### src/rtl/lcd_pkg.sv
// Shared definitions for the HD44780 read/write engines.
// Timing defaults assume a 50 MHz CLK.
package lcd_pkg;

    typedef enum logic [2:0] {
        IDLE,
        SETUP,
        E_HIGH,
        HOLD,
        RECOVER
    } lcd_rd_state_t;

    localparam logic RS_INSTR   = 1'b0;
    localparam logic RS_DATA    = 1'b1;
    localparam int   LCD_BF_BIT = 7;

    localparam int LCD_T_AS_CYC    = 3;
    localparam int LCD_T_PW_CYC    = 25;
    localparam int LCD_T_H_CYC     = 2;
    localparam int LCD_T_CYCLE_CYC = 50;
    localparam int LCD_POLL_MAX    = 2000;

    // Recovery time pads the bus cycle out to the E-rise-to-E-rise minimum.
    function automatic int lcd_t_rec(input int cyc, input int as_c, input int pw, input int h);
        int r;
        r = cyc - as_c - pw - h;
        return (r < 1) ? 1 : r;
    endfunction

endpackage

### src/rtl/lcd_reader_if.sv
// Host-side handshake between a requester and the LCD read engine.
interface lcd_reader_if;
    logic       req;
    logic       rs;
    logic       poll;
    logic       ready;
    logic       bus_busy;
    logic       rd_valid;
    logic [7:0] rd_data;
    logic       timeout;

    modport master (
        output req, rs, poll,
        input  ready, bus_busy, rd_valid, rd_data, timeout
    );

    modport slave (
        input  req, rs, poll,
        output ready, bus_busy, rd_valid, rd_data, timeout
    );
endinterface

### src/rtl/lcd_phase_timer.sv
// Loadable down-counter; done is high during the last cycle of a loaded phase.
module lcd_phase_timer #(
    parameter int W = 6
) (
    input  logic         CLK,
    input  logic         RESET,
    input  logic         load,
    input  logic [W-1:0] load_val,
    output logic         done
);

    logic [W-1:0] cnt;

    always_ff @(posedge CLK or negedge RESET) begin
        if (!RESET)
            cnt <= '0;
        else if (load)
            cnt <= load_val;
        else if (cnt != '0)
            cnt <= cnt - 1'b1;
    end

    assign done = (cnt == W'(1));

endmodule

### src/rtl/lcd_reader.sv
// Read-side engine for an 8-bit HD44780 bus: single BF/AC or data reads,
// plus optional busy-flag polling until BF clears or the poll limit is hit.
module lcd_reader
    import lcd_pkg::*;
#(
    parameter int T_AS_CYC    = LCD_T_AS_CYC,
    parameter int T_PW_CYC    = LCD_T_PW_CYC,
    parameter int T_H_CYC     = LCD_T_H_CYC,
    parameter int T_CYCLE_CYC = LCD_T_CYCLE_CYC,
    parameter int POLL_MAX    = LCD_POLL_MAX
) (
    input  logic              CLK,
    input  logic              RESET,
    lcd_reader_if.slave       bus,
    input  logic [7:0]        LCD_D_IN,
    output logic              LCD_RS,
    output logic              LCD_RW,
    output logic              LCD_E
);

    localparam int TW    = $clog2(T_CYCLE_CYC + 1);
    localparam int PCW   = $clog2(POLL_MAX + 1);
    localparam int T_REC = lcd_t_rec(T_CYCLE_CYC, T_AS_CYC, T_PW_CYC, T_H_CYC);

    localparam logic [TW-1:0]  L_AS   = TW'(T_AS_CYC);
    localparam logic [TW-1:0]  L_PW   = TW'(T_PW_CYC);
    localparam logic [TW-1:0]  L_H    = TW'(T_H_CYC);
    localparam logic [TW-1:0]  L_REC  = TW'(T_REC);
    localparam logic [PCW-1:0] P_LIM  = PCW'(POLL_MAX);

    lcd_rd_state_t  state, state_nxt;
    logic           tmr_ld, tmr_done;
    logic [TW-1:0]  tmr_val;
    logic           poll_q;
    logic [PCW-1:0] poll_cnt;
    logic [7:0]     rd_data_q;
    logic           rd_valid_q, timeout_q;
    logic           accept, sample, finish;

    lcd_phase_timer #(.W(TW)) u_tmr (
        .CLK      (CLK),
        .RESET    (RESET),
        .load     (tmr_ld),
        .load_val (tmr_val),
        .done     (tmr_done)
    );

    always_comb begin
        state_nxt = state;
        tmr_ld    = 1'b0;
        tmr_val   = '0;
        accept    = 1'b0;
        sample    = 1'b0;
        finish    = 1'b0;
        case (state)
            IDLE: if (bus.req) begin
                accept    = 1'b1;
                state_nxt = SETUP;
                tmr_ld    = 1'b1;
                tmr_val   = L_AS;
            end
            SETUP: if (tmr_done) begin
                state_nxt = E_HIGH;
                tmr_ld    = 1'b1;
                tmr_val   = L_PW;
            end
            E_HIGH: if (tmr_done) begin
                sample    = 1'b1;
                state_nxt = HOLD;
                tmr_ld    = 1'b1;
                tmr_val   = L_H;
            end
            HOLD: if (tmr_done) begin
                state_nxt = RECOVER;
                tmr_ld    = 1'b1;
                tmr_val   = L_REC;
            end
            RECOVER: if (tmr_done) begin
                // Counter is checked here, so it never passes POLL_MAX.
                if (poll_q && rd_data_q[LCD_BF_BIT] && (poll_cnt < P_LIM)) begin
                    state_nxt = SETUP;
                    tmr_ld    = 1'b1;
                    tmr_val   = L_AS;
                end else begin
                    state_nxt = IDLE;
                    finish    = 1'b1;
                end
            end
            default: state_nxt = IDLE;
        endcase
    end

    always_ff @(posedge CLK or negedge RESET) begin
        if (!RESET) begin
            state      <= IDLE;
            poll_q     <= 1'b0;
            poll_cnt   <= '0;
            rd_data_q  <= 8'h00;
            rd_valid_q <= 1'b0;
            timeout_q  <= 1'b0;
            LCD_RS     <= 1'b0;
            LCD_RW     <= 1'b0;
            LCD_E      <= 1'b0;
        end else begin
            state      <= state_nxt;
            rd_valid_q <= finish;
            timeout_q  <= finish & poll_q & rd_data_q[LCD_BF_BIT];
            // Pins follow the next state so they change cleanly on the edge.
            LCD_E      <= (state_nxt == E_HIGH);
            LCD_RW     <= (state_nxt != IDLE);
            if (accept) begin
                LCD_RS   <= bus.rs;
                poll_q   <= bus.poll & (bus.rs == RS_INSTR);
                poll_cnt <= '0;
            end
            if (sample) begin
                rd_data_q <= LCD_D_IN;
                poll_cnt  <= poll_cnt + 1'b1;
            end
        end
    end

    assign bus.ready    = (state == IDLE);
    assign bus.bus_busy = (state != IDLE);
    assign bus.rd_valid = rd_valid_q;
    assign bus.rd_data  = rd_data_q;
    assign bus.timeout  = timeout_q;

endmodule

### src/flat_wrapper.sv
// flat-port wrapper written by rule: the top's interface ports become plain ports
module lcd_reader_flat import lcd_pkg::*;
#(
    parameter int T_AS_CYC    = LCD_T_AS_CYC,
    parameter int T_PW_CYC    = LCD_T_PW_CYC,
    parameter int T_H_CYC     = LCD_T_H_CYC,
    parameter int T_CYCLE_CYC = LCD_T_CYCLE_CYC,
    parameter int POLL_MAX    = LCD_POLL_MAX
)
  (CLK, RESET, LCD_D_IN, LCD_RS, LCD_RW, LCD_E, bus_req, bus_rs, bus_poll, bus_ready, bus_bus_busy, bus_rd_valid, bus_rd_data, bus_timeout);
  lcd_reader_if bus_i ();
  input  logic CLK;
  input  logic RESET;
  input  logic [7:0] LCD_D_IN;
  output logic LCD_RS;
  output logic LCD_RW;
  output logic LCD_E;
  input wire logic [$bits(bus_i.req)-1:0] bus_req;
  input wire logic [$bits(bus_i.rs)-1:0] bus_rs;
  input wire logic [$bits(bus_i.poll)-1:0] bus_poll;
  output wire logic [$bits(bus_i.ready)-1:0] bus_ready;
  output wire logic [$bits(bus_i.bus_busy)-1:0] bus_bus_busy;
  output wire logic [$bits(bus_i.rd_valid)-1:0] bus_rd_valid;
  output wire logic [$bits(bus_i.rd_data)-1:0] bus_rd_data;
  output wire logic [$bits(bus_i.timeout)-1:0] bus_timeout;
  assign bus_i.req = bus_req;
  assign bus_i.rs = bus_rs;
  assign bus_i.poll = bus_poll;
  assign bus_ready = bus_i.ready;
  assign bus_bus_busy = bus_i.bus_busy;
  assign bus_rd_valid = bus_i.rd_valid;
  assign bus_rd_data = bus_i.rd_data;
  assign bus_timeout = bus_i.timeout;
  lcd_reader #(.T_AS_CYC(T_AS_CYC), .T_PW_CYC(T_PW_CYC), .T_H_CYC(T_H_CYC), .T_CYCLE_CYC(T_CYCLE_CYC), .POLL_MAX(POLL_MAX)) u_core (.CLK(CLK), .RESET(RESET), .bus(bus_i), .LCD_D_IN(LCD_D_IN), .LCD_RS(LCD_RS), .LCD_RW(LCD_RW), .LCD_E(LCD_E));
endmodule
### config.mk
export PLATFORM = ihp-sg13g2
export DESIGN_NAME = lcd_reader_flat
export DESIGN_NICKNAME = d
export VERILOG_FILES = /design/src/rtl/lcd_pkg.sv /design/src/rtl/lcd_reader_if.sv /design/src/rtl/lcd_phase_timer.sv /design/src/rtl/lcd_reader.sv /design/src/flat_wrapper.sv
export SDC_FILE = /design/constraint.sdc
export NUM_CORES = 1
export LEC_CHECK = 0
export ABC_AREA = 1
export BUFFER_PORTS_ARGS = -buffer_cell sg13g2_buf_2
export CAP_MARGIN = 40
export CORE_UTILIZATION = 60
export DETAILED_ROUTE_END_ITERATION = 16
export GPL_ROUTABILITY_DRIVEN = 0
export PLACE_DENSITY = 0.95
export SYNTH_ARGS = -nofsm -noshare
export SYNTH_HDL_FRONTEND = slang
export SYNTH_SLANG_ARGS = --single-unit
### constraint.sdc
create_clock -name CLK -period 3 [get_ports CLK]
set_input_delay 0 -clock CLK [delete_from_list [all_inputs] [get_ports CLK]]
set_output_delay 0 -clock CLK [all_outputs]
set_load 0.01 [all_outputs]
* Yosys cells after proc, flatten, opt, wreduce, memory -nomap -nowiden *
Cells that the tools add are included.

word-level totals
  word-level logic and storage cells = 60
  bits in registers = 34

operators by class
  $add $sub $neg = 2
  bitwise operators = 4
  mux-type cells = 28
  magnitude comparators = 1
  reductions and logical operators = 9
  equal/unequal tests = 6

operator list
  operator                                                                number
  6-bit case mux with 5 select lines                                      1
  11-bit 2-to-1 mux                                                       2
  6-bit 2-to-1 mux                                                        3
  3-bit 2-to-1 mux                                                        5
  3-bit case mux with 5 select lines                                      1
  11-bit by 1-bit adder with 11-bit output (second input constant)        1
  11-bit < comparator (second input constant)                             1
  1-bit 2-to-1 mux                                                        10
  5-bit 2-to-1 mux                                                        2
  3-bit by 2-bit equality test with 1-bit output (second input constant)  3
  6-bit by 1-bit equality test with 1-bit output (second input constant)  1
  2-bit 2-to-1 mux                                                        3
  3-bit nonzero test                                                      2
  6-bit nonzero test                                                      1
  6-bit by 1-bit subtractor with 6-bit output (second input constant)     1
  2-bit nonzero test                                                      2
  1-bit AND                                                               3
  3-bit by 1-bit equality test with 1-bit output (second input constant)  1
  3-bit equality test (second input constant)                             1
  3-bit logical NOT                                                       1
  1-bit case mux with 3 select lines                                      1
  3-bit OR reduction                                                      1
  1-bit logical AND                                                       2
  1-bit inverter                                                          1

* Longest topological paths before layout *
Gate-level depths: netlist (run 1).

  depth after elaboration = 7
  depth in mapped cells = 10
  depth with buffers taken out = 10

* Hierarchy *
Synthesis (run 1) repeated with hierarchy kept, for this count alone.

second synthesis, totals
  cells, all modules = 188
  area, all modules = 3071.7 um2

by module, submodules not included
  module           seq. area each (um2)  area an instance (um2)  instances  cells each
  lcd_reader       1371.7                2411.2                  1          140
  lcd_phase_timer  293.9                 660.4                   1          48

* Worst setup path before layout (run 1) *
OpenSTA, ideal clock, no wires.

  path kind = reg2reg
  from = register u_core.u_tmr.cnt[0]
  to = register u_core.poll_cnt[10]
  path buffers = 1
  data arrival time = 0.887 ns
  period minus slack after synthesis = 1.004 ns
  path slack = 1.996 ns
  stages on the path, launching flop included = 9
  path through = dfrbpq_1 > inv_4 > nor2_2 > nand3_1 > nor2b_2 > nand2_2 > buf_8 > nor3_2 > nand2b_2

on the way
  longest elaborated chain between the ends = 4

ends and longest elaborated chain
  what                                                     RTL line               RTL
  start, declared                                          lcd_phase_timer.sv:12  logic [W-1:0] cnt;
  start signal, assigned                                   lcd_phase_timer.sv:18  cnt <= load_val;
  start signal, assigned                                   lcd_phase_timer.sv:20  cnt <= cnt - 1'b1;
  6-bit by 1-bit equality test with 1-bit output (*)       lcd_phase_timer.sv:23  assign done = (cnt == W'(1));
  1-bit 2-to-1 mux (*)                                     lcd_reader.sv:67       E_HIGH: if (tmr_done) begin
  1-bit 2-to-1 mux (*)                                     lcd_reader.sv:55       case (state)
  11-bit 2-to-1 mux or 2-bit nonzero test (tied branches)  -
  end signal, assigned                                     lcd_reader.sv:118      poll_cnt <= poll_cnt + 1'b1;
  end, declared                                            lcd_reader.sv:35       logic [PCW-1:0] poll_cnt;

Every way passes the cells marked *; elsewhere a longest branch is shown, timed or not.
A chain may end at the register's enable or synchronous reset.

* Final worst setup path (run 1) *
Ends and elaborated chain as after synthesis.

==> summary.txt, run 1 <==
Global routing
  – Largest net degree at the start of global routing: 9
  – Vias in the first global route: 1400
  – Remaining global-route overflow: 0
  – First-pass GRT wire length: 9072 microns
  – Gr usage total: 7.658%
  – Initial antenna violation count: 0

CTS
  – Clock Latency Late Sink: 0.22 ns
  – H-Tree Depth: 3
  – Root Driver: buf_4
  – CTS max path bufs: 2
  – Clock buffer count from CTS: 9
  – Clk slew on worst S/H paths: 0.04 ns
  – CTS tree: done
  – Clock Sinks: 34
  – Post CTS Setup Buffer Count: 0

Power and ir drop
  – Maximum resistive drop on vdd: 0.001389 V
  – Leakage: 0.1036 uW
  – Power per cell area: 231.1 nW/um^2
  – Total power: 840.7 uW

Detailed routing
  – Remaining antenna violation count: 0
  – Initial DRC Count: 121
  – DRT Wirelength: 5768 microns
  – Wire length per cell: 23.74 microns
  – Vias: 1480
  – Vias/cell: 6.091
  – Drt pass-1 iters: 4
  – Residual DRC: 0

Setup path
  – R2R setup slack: 1.64 ns
  – FF-to-FF path depth: 11
  – Critical Path End Type: register
  – Critical path peak fanout: 8
  – RR Startpoint: u_core.u_tmr.cnt[0]
  – Worst setup path end: u_core.poll_cnt[10]
  – Reg2reg end: u_core.poll_cnt[10]
  – Critical path launch point type: register
  – Worst EP required: 3.10 ns
  – CP Class: reg2reg
  – Arr. time, crit path: 1.46 ns
  – Worst setup startpoint: u_core.u_tmr.cnt[0]

Synth
  – Post-synthesis net count: 197
  – Cells after Synth: 184
  – Synthesized flop and latch total: 34
  – Post-Syn Area: 3023 sq um
  – Avg Synthesized Cell Area: 16.43 sq um
  – Sequential share of the synthesized area: 55.10%
  – Ys Warns: 1
  – Cell variety after synth: 24

Placed design
  – Cell Area, Placed: 3295 sq um
  – Final HPWL DP: 3687 microns
  – Port buffer count: 27

Die
  – TAP cells: 0
  – Initial cell density of the core: 62.96%
  – IO Count: 28
  – Die H: 106.0 microns
  – DIE AREA: 11230 sq um
  – Die width: 106.0 microns
  – Core area: 4801 sq um
  – Core Rows: 18

Finish
  – Commonest non-fill, non-tap cells in the layout: nand2_1 (34), dfrbpq_1 (34), inv_1 (27), buf_2 (27), nor2_1 (17)
  – Layout cell share with drive strength beyond 1: 23.05%
  – Final instance area: 3638 sq um
  – Area Overhead vs Synth: 20.35%
  – Nets: 252
  – ANT cells: 0

Timing
  – RSZ-0062 raised after global routing: no
  – Skew final: 0.004197 ns
  – Fin. Hold Viols: 0
  – Final Setup Violations: 0
  – Setup Total Neg Slack: 0 ns
  – Final min period: 1.357 ns
  – Slew at the pin closest to its max-slew limit: 0.2569 ns
  – Hold slack: 0.1472 ns
  – Period utilization: 45.25%
  – Pins Over Slew Limit: 0
  – Relative slew slack: 89.75%
  – Max Clock Freq: 736.7 MHz
  – Max-fanout violation count: 0

Worst hold path
  – Hold Crit Start: bus_req
  – Worst Hold Class: in2reg

Outcome
  – Outcome: completed

Flow run
  – Max Cap Viol: 0
[worst min path at each step]
stage                                endpoint  slack [ns]  cells after the start
after floorplan                  u_core.LCD_E         0.1                      0
after global placement     u_core.poll_cnt[1]        0.16                      1
after detailed placement   u_core.poll_cnt[1]        0.16                      1
after CTS                 u_core.u_tmr.cnt[1]        0.14                      4
after global routing      u_core.u_tmr.cnt[1]        0.16                      4
final                     u_core.u_tmr.cnt[1]        0.15                      4
[Yosys cell counts (all sizes together)]
cell type	n	area [sq um]
xnor2	2	29.03
nand4	5	54.43
nand2b	6	65.32
nand3	13	117.9
a21oi	7	68.95
inv	24	143.3
o21ai	12	108.9
mux2	8	145.2
nor2	21	166.9
nor3	4	50.80
nor2b	4	39.92
nand3b	1	12.70
dfrbpq	34	1666
nand2	41	323.0
buf	2	30.84
[critical path, stage by stage, from the launching register on]
cell and delay, ns:
dfrbpq_1 0.24, inv_4 0.05, nor2_2 0.06, nand3_1 0.17
nor2b_2 0.08, nand2_2 0.14, inv_4 0.04, buf_1 0.17
nand2_2 0.10, nand2_2 0.05, nand2_1 0.11, nand2b_2 0.05
[per-layer routing]
layer   part of all wire, %  track usage, %  wire (microns)
Metal3                   35           9.463            2028
Metal5                    0               0               0
Metal2                   58           22.75            3371
Metal4                  6.4          0.1754             368
[registers in the layout (all words and copies together), names as in the netlist]
name / flops
u_core.state: 3
u_core.LCD_E: 1
u_core.poll_q: 1
u_core.bus.rd_valid: 1
u_core.bus.rd_data: 8
u_core.LCD_RW: 1
u_core.LCD_RS: 1
u_core.u_tmr.cnt: 6
u_core.bus.timeout: 1
u_core.poll_cnt: 11
[cell families (layout without fill, tap and decap cells)]
kind of cell              after synthesis  after routing  share of synthesized area [%]
DFF                                    34             34                          55.10
AOI/OAI and AO/OA                      19             19                          5.882
and+or+nand+nor                        95             95                          27.49
muxes                                   8              8                          4.802
xor gates and xnor gates                2              2                         0.9604
buffers and inverters                  26             85                          5.762
[power by group]
part           internal [uW]  total (uW)  switching (uW)
logic                   17.6        30.2            12.6
clock network            116         226             110
registers                583         585            2.12
[metrics by stage]
step | instances | util [%] | setup slack [ns]
6_report | 243 | 75.77 | 1.643
3_3_place_gp | 217 | 68.63 | 1.824
5_1_grt | 243 | 75.77 | 1.523
4_1_cts | 243 | 75.77 | 1.693
3_5_place_dp | 217 | 68.63 | 1.768
2_1_floorplan | 184 | - | 1.996
[final cells by class]
cell class                 instances  area [sq um]
clock buffer                       9         130.6
clock inverter                     6         32.66
fill                             178          1163
inverter                          24         143.3
multi-input combinational        124          1183
sequential                        34          1666
timing repair buffer              46         482.6
[timing repair]
action / in CTS / in global routing
hold buffers: 11 / 0
resized for setup: 0 / 0
endpoints found under the hold margin: 11 / 0
No activity file was read; power rests on OpenSTA's default activity.
==> run 2: changes to the inputs <==
Settings changed: ABC_AREA 1 to 0, CORE_UTILIZATION 60 to 56, PLACE_DENSITY 0.95 to 0.92.
Clock period 3 ns to 1.3 ns, I/O delays scaled along.
==> run 2 against run 1 <==
Maximum frequency increased by 12%. Count of clock-buffer cells in the layout unchanged. Highest routed layer unchanged. Clock skew decreased by 0.00051 ns. Die area increased by 7.2%. Synthesized area increased by 3.4%. Critical path depth decreased by 7. Critical path type unchanged. Global-route usage decreased by 0.60 points. Wire length decreased by 0.81%. Utilization decreased by 5.5 points. Power increased by 140%. Non-clock buffer count increased by 9. Flip-flop and latch count unchanged.
==> summary.txt, run 2 <==
Outcome
  – Outcome: completed

Global routing
  – Remaining global-route overflow: 0
  – Initial antenna violation count: 0
  – Vias in the first global route: 1509
  – Largest net degree at the start of global routing: 9
  – First-pass GRT wire length: 9374 microns
  – Gr usage total: 7.062%

Timing
  – Final min period: 1.215 ns
  – Relative slew slack: 87.80%
  – Max Clock Freq: 822.9 MHz
  – Final Setup Violations: 0
  – Period utilization: 93.48%
  – Setup Total Neg Slack: 0 ns
  – Pins Over Slew Limit: 0
  – Skew final: 0.003686 ns
  – RSZ-0062 raised after global routing: no
  – Max-fanout violation count: 0
  – Slew at the pin closest to its max-slew limit: 0.3058 ns
  – Fin. Hold Viols: 0

Power and ir drop
  – Sw Ratio: 14.71%
  – Clock power share: 26.4%
  – Maximum resistive drop on vdd: 0.001956 V
  – Power per cell area: 531.1 nW/um^2
  – Gate power share: 3.5%
  – Reg power frac: 70.1%
  – Total power: 1996 uW
  – Pint: 1702 uW
  – Leakage: 0.1229 uW
  – NetSw: 293.6 uW

Finish
  – Final instance area: 3758 sq um
  – Commonest non-fill, non-tap cells in the layout: dfrbpq_1 (34), buf_2 (28), nand3_1 (18)
  – Layout fillers: 247
  – Layout cell share with drive strength beyond 1: 17.65%
  – ANT cells: 0
  – Largest Register: u_core.poll_cnt
  – Final std cells w/o fill: 238
  – Nets: 247
  – Max FFs per register: 11
  – Area Overhead vs Synth: 20.20%
  – Most common cell after layout, fill and taps aside: dfrbpq_1

CTS
  – CTS tree: done
  – CTS max path bufs: 2
  – Clock Sinks: 34
  – Clock Latency Late Sink: 0.22 ns
  – Post_cts resized: 0
  – H-Tree Depth: 3
  – Clk slew on worst S/H paths: 0.04 ns
  – Clock buffer count from CTS: 9
  – Post-CTS Hold Fix Bufs: 11
  – Post CTS Setup Buffer Count: 0
  – Root Driver: buf_4

Synth
  – Synthesized flop and latch total: 34
  – Post-synthesis net count: 187
  – Synth cell count leaders: dfrbpq_1 (34), nand3_1 (18), o21ai_1 (14)
  – Most common cell in the netlist: dfrbpq_1
  – Ys Warns: 1
  – Top cell type's share of synthesized area: 53.28%
  – Ranking of synthesized cells by area: dfrbpq_1 (53%), mux2_1 (6.4%), nand3_1 (5.2%)
  – Cells after Synth: 174
  – Sequential share of the synthesized area: 53.28%
  – Avg Synthesized Cell Area: 17.97 sq um
  – Cell variety after synth: 31
  – Synth area leader: dfrbpq_1
  – Post-Syn Area: 3126 sq um
  – Synth Flop Type: dfrbpq_1

Die
  – Die width: 109.7 microns
  – DIE AREA: 12040 sq um
  – TAP cells: 0
  – Core Rows: 19
  – Core area: 5343 sq um
  – IO Count: 28
  – Die H: 109.7 microns
  – Initial cell density of the core: 58.51%

Placed design
  – Port buffer count: 27
  – Dpl cells: 212
  – Cell Area, Placed: 3415 sq um
  – Final HPWL DP: 4027 microns

Setup path
  – Worst EP required: 1.40 ns
  – Critical Path End Type: register
  – Critical path peak fanout: 8
  – Critical path launch point type: register
  – CP Class: reg2reg
  – Arr. time, crit path: 1.32 ns

Detailed routing
  – Remaining antenna violation count: 0
  – Vias/cell: 6.328
  – Residual DRC: 0
  – Drt pass-1 iters: 4
  – Wire length per cell: 24.04 microns
  – Vias: 1506
  – Initial DRC Count: 58
  – DRT Wirelength: 5721 microns

Flow run
  – Max Cap Viol: 0

Worst hold path
  – Worst Hold Class: in2async
-- run 2: cell families (layout without fill, tap and decap cells) --
group / after synthesis / count (layout) / share of synthesized area [%]
AND/OR/NAND/NOR: 83 / 83 / 26.12
multiplexers: 11 / 11 / 6.384
XOR/XNOR: 4 / 4 / 1.857
AO/OA/AOI/OAI: 27 / 27 / 8.181
buffers and inverters: 15 / 79 / 4.179
flip-flops: 34 / 34 / 53.28
-- run 2: path summary, 6_finish.rpt --
path | from | to | slack [ns] | depth (start not counted)
min in group CLK | bus_req | u_core.u_tmr.cnt[5] | 0.04 | 3
worst min-delay path | RESET | u_core.poll_cnt[1] | 0.02 | 1
worst max register to register | u_core.u_tmr.cnt[2] | u_core.bus.rd_data[1] | 0.08 | 4
worst max-delay path | u_core.u_tmr.cnt[2] | u_core.bus.rd_data[1] | 0.08 | 4
max in group asynchronous | RESET | u_core.bus.rd_valid | 0.88 | 3
worst min register to register | u_core.u_tmr.cnt[5] | u_core.u_tmr.cnt[5] | 0.30 | 1
-- run 2: layout make-up --
cell class / count / area [sq um] / share of cell area (%)
clock buffer: 9 / 130.6 / 3.477
clock inverter: 6 / 32.66 / 0.8691
inverter: 9 / 48.99 / 1.304
multi-input combinational: 125 / 1330 / 35.39
sequential: 34 / 1666 / 44.33
timing repair buffer: 55 / 549.8 / 14.63
-- run 2: worst max-delay path, cell delays in order (launching register included) --
cell and delay, ns:
dfrbpq_1 0.23, nor4_2 0.20, and4_1 0.23, buf_1 0.23, mux2_1 0.21
-- run 2: stage by stage --
step / util (%) / setup WS [ns] / hold WS (ns)
2_1_floorplan: - / 0.2643 / 0.09701
3_3_place_gp: 63.90 / 0.1637 / 0.1772
3_5_place_dp: 63.90 / 0.1012 / 0.1823
4_1_cts: 70.32 / 0.08466 / 0.01697
5_1_grt: 70.32 / 0.007614 / 0.01024
6_report: 70.32 / 0.08478 / 0.02103
-- run 2: power by group through the flow --
stage	registers [uW]	logic [uW]	clock network, uW
global placement	1410	47.7	0
floorplan	1420	6.75	0
global route	1400	75.9	586
finish	1400	70.4	526
detailed placement	1410	49.0	0
CTS	1400	69.7	537
-- run 2: metal layers --
metal	up-vias	wire [microns]	global-route usage [%]
Metal3	25	2518	11.02
Metal1	773	-	-
Metal2	708	3055	17.99
Metal5	-	0	0
Metal4	0	147	0.1599
==> run 3: changes to the inputs <==
==> constraint.sdc (replaced) <==
create_clock -name CLK -period 1.3 [get_ports CLK]
set_input_delay 0.26 -clock CLK [delete_from_list [all_inputs] [get_ports CLK]]
set_output_delay 0.26 -clock CLK [all_outputs]
set_load 0.01 [all_outputs]
==> run 3 against run 2 <==
Non-clock buffer count shrank 9. Sequential share of layout area grew 1.8 points. Combinational power shrank 27%. Cell area shrank 4.0%. Register-to-register slack is essentially flat. Largest power group unchanged.
==> summary.txt, run 3 (synthesized netlist as in run 2, its figures left out) <==
Die
  – IO Count: 28
  – Die H: 109.7 microns
  – Core Rows: 19
  – DIE AREA: 12040 sq um
  – Die width: 109.7 microns
  – Initial cell density of the core: 58.51%
  – TAP cells: 0
  – Core area: 5343 sq um

Setup path
  – Worst setup path end: u_core.poll_cnt[4]
  – Worst EP required: 1.40 ns
  – Worst setup startpoint: u_core.u_tmr.cnt[2]
  – FF-to-FF path depth: 5
  – Arr. time, crit path: 1.30 ns
  – CP Class: reg2reg
  – Critical path peak fanout: 5
  – R2R setup slack: 0.1 ns
  – Critical Path End Type: register
  – Critical path launch point type: register
  – Reg2reg end: u_core.poll_cnt[4]
  – RR Startpoint: u_core.u_tmr.cnt[2]

Finish
  – ANT cells: 0
  – Final std cells w/o fill: 229
  – Area Overhead vs Synth: 15.44%
  – Commonest non-fill, non-tap cells in the layout: dfrbpq_1 (34), buf_2 (28), nand3_1 (18)
  – Max FFs per register: 11
  – Nets: 238
  – Most common cell after layout, fill and taps aside: dfrbpq_1
  – Final core occ: 67.54%
  – Largest Register: u_core.poll_cnt
  – Layout cell share with drive strength beyond 1: 18.78%
  – Final instance area: 3609 sq um

Power and ir drop
  – Maximum resistive drop on vdd: 0.005120 V
  – Leakage: 0.1281 uW
  – Power per cell area: 545.6 nW/um^2

CTS
  – Post-CTS Hold Fix Bufs: 0
  – CTS max path bufs: 2
  – CTS tree: done
  – Clock buffer count from CTS: 9
  – Clock Latency Late Sink: 0.23 ns
  – H-Tree Depth: 3
  – Clk slew on worst S/H paths: 0.04 ns
  – Post CTS Setup Buffer Count: 0
  – Clock Sinks: 34
  – Post_cts resized: 0
  – Root Driver: buf_4

Placed design
  – Dpl cells: 214
  – Cell Area, Placed: 3444 sq um
  – Port buffer count: 27
  – Final HPWL DP: 4047 microns

Timing
  – Max-fanout violation count: 0
  – Slew at the pin closest to its max-slew limit: 0.3214 ns
  – Period utilization: 92.37%
  – Final Setup Violations: 0
  – Max Clock Freq: 832.7 MHz
  – Final min period: 1.201 ns
  – Skew final: 0.006710 ns
  – RSZ-0062 raised after global routing: no
  – Pins Over Slew Limit: 0
  – Fin. Hold Viols: 0
  – Setup Total Neg Slack: 0 ns
  – Hold slack: 0.2056 ns
  – Relative slew slack: 87.18%

Flow run
  – Max Cap Viol: 0

Detailed routing
  – Vias: 1395
  – DRT Wirelength: 5331 microns
  – Remaining antenna violation count: 0
  – Initial DRC Count: 107
  – Vias/cell: 6.092
  – Wire length per cell: 23.28 microns
  – Residual DRC: 0
  – Drt pass-1 iters: 4

Global routing
  – Vias in the first global route: 1460
  – Remaining global-route overflow: 0
  – First-pass GRT wire length: 9064 microns
  – Gr usage total: 6.873%
  – Largest net degree at the start of global routing: 9
  – Initial antenna violation count: 0

Outcome
  – Outcome: completed

Worst hold path
  – Hold depth: 3
  – Worst Hold Class: in2reg
-- run 3: worst max-delay path, stage by stage (launching register included) --
cell,delay (ns)
dfrbpq_1,0.23
nor4_2,0.20
nand4_1,0.32
buf_1,0.18
nand3_1,0.07
nand3_1,0.07
-- run 3: area by class of cell --
type / count / area [sq um]
clock buffer: 9 / 130.6
clock inverter: 6 / 32.66
fill: 260 / 1735
inverter: 9 / 48.99
multi-input combinational: 125 / 1330
sequential: 34 / 1666
timing repair buffer: 46 / 401.0
-- run 3: routing by layer --
metal,share of wire [%],wire length (microns),GRT usage [%],up-vias
Metal1,-,-,-,760
Metal2,52,2779,17.43,594
Metal3,44,2354,10.46,41
Metal4,3.7,198,0.5995,0
Metal5,0,0,0,-
-- run 3: worst min path at each step --
stage	startpoint	to
2_1_floorplan	u_core.u_tmr.cnt[5]	u_core.u_tmr.cnt[5]
3_3_place_gp	u_core.poll_q	u_core.poll_q
3_5_place_dp	u_core.u_tmr.cnt[5]	u_core.u_tmr.cnt[5]
4_1_cts	bus_poll	u_core.poll_q
5_1_grt	bus_poll	u_core.poll_q
6_report	bus_poll	u_core.poll_q
-- run 3: power by group --
| part | internal [uW] | switching, uW |
|---|---|---|
| Sequential | 1390 | 4.29 |
| Clock | 267 | 252 |
| Combinational | 26.1 | 25.5 |
| Total | 1690 | 282 |
-- run 3: through the flow --
stage	power, uW	worst slack [ns]
5_1_grt	2035	0.0003729
3_5_place_dp	1466	0.09342
2_1_floorplan	1423	0.2643
4_1_cts	1983	0.06844
6_report	1969	0.09913
3_3_place_gp	1464	0.1613
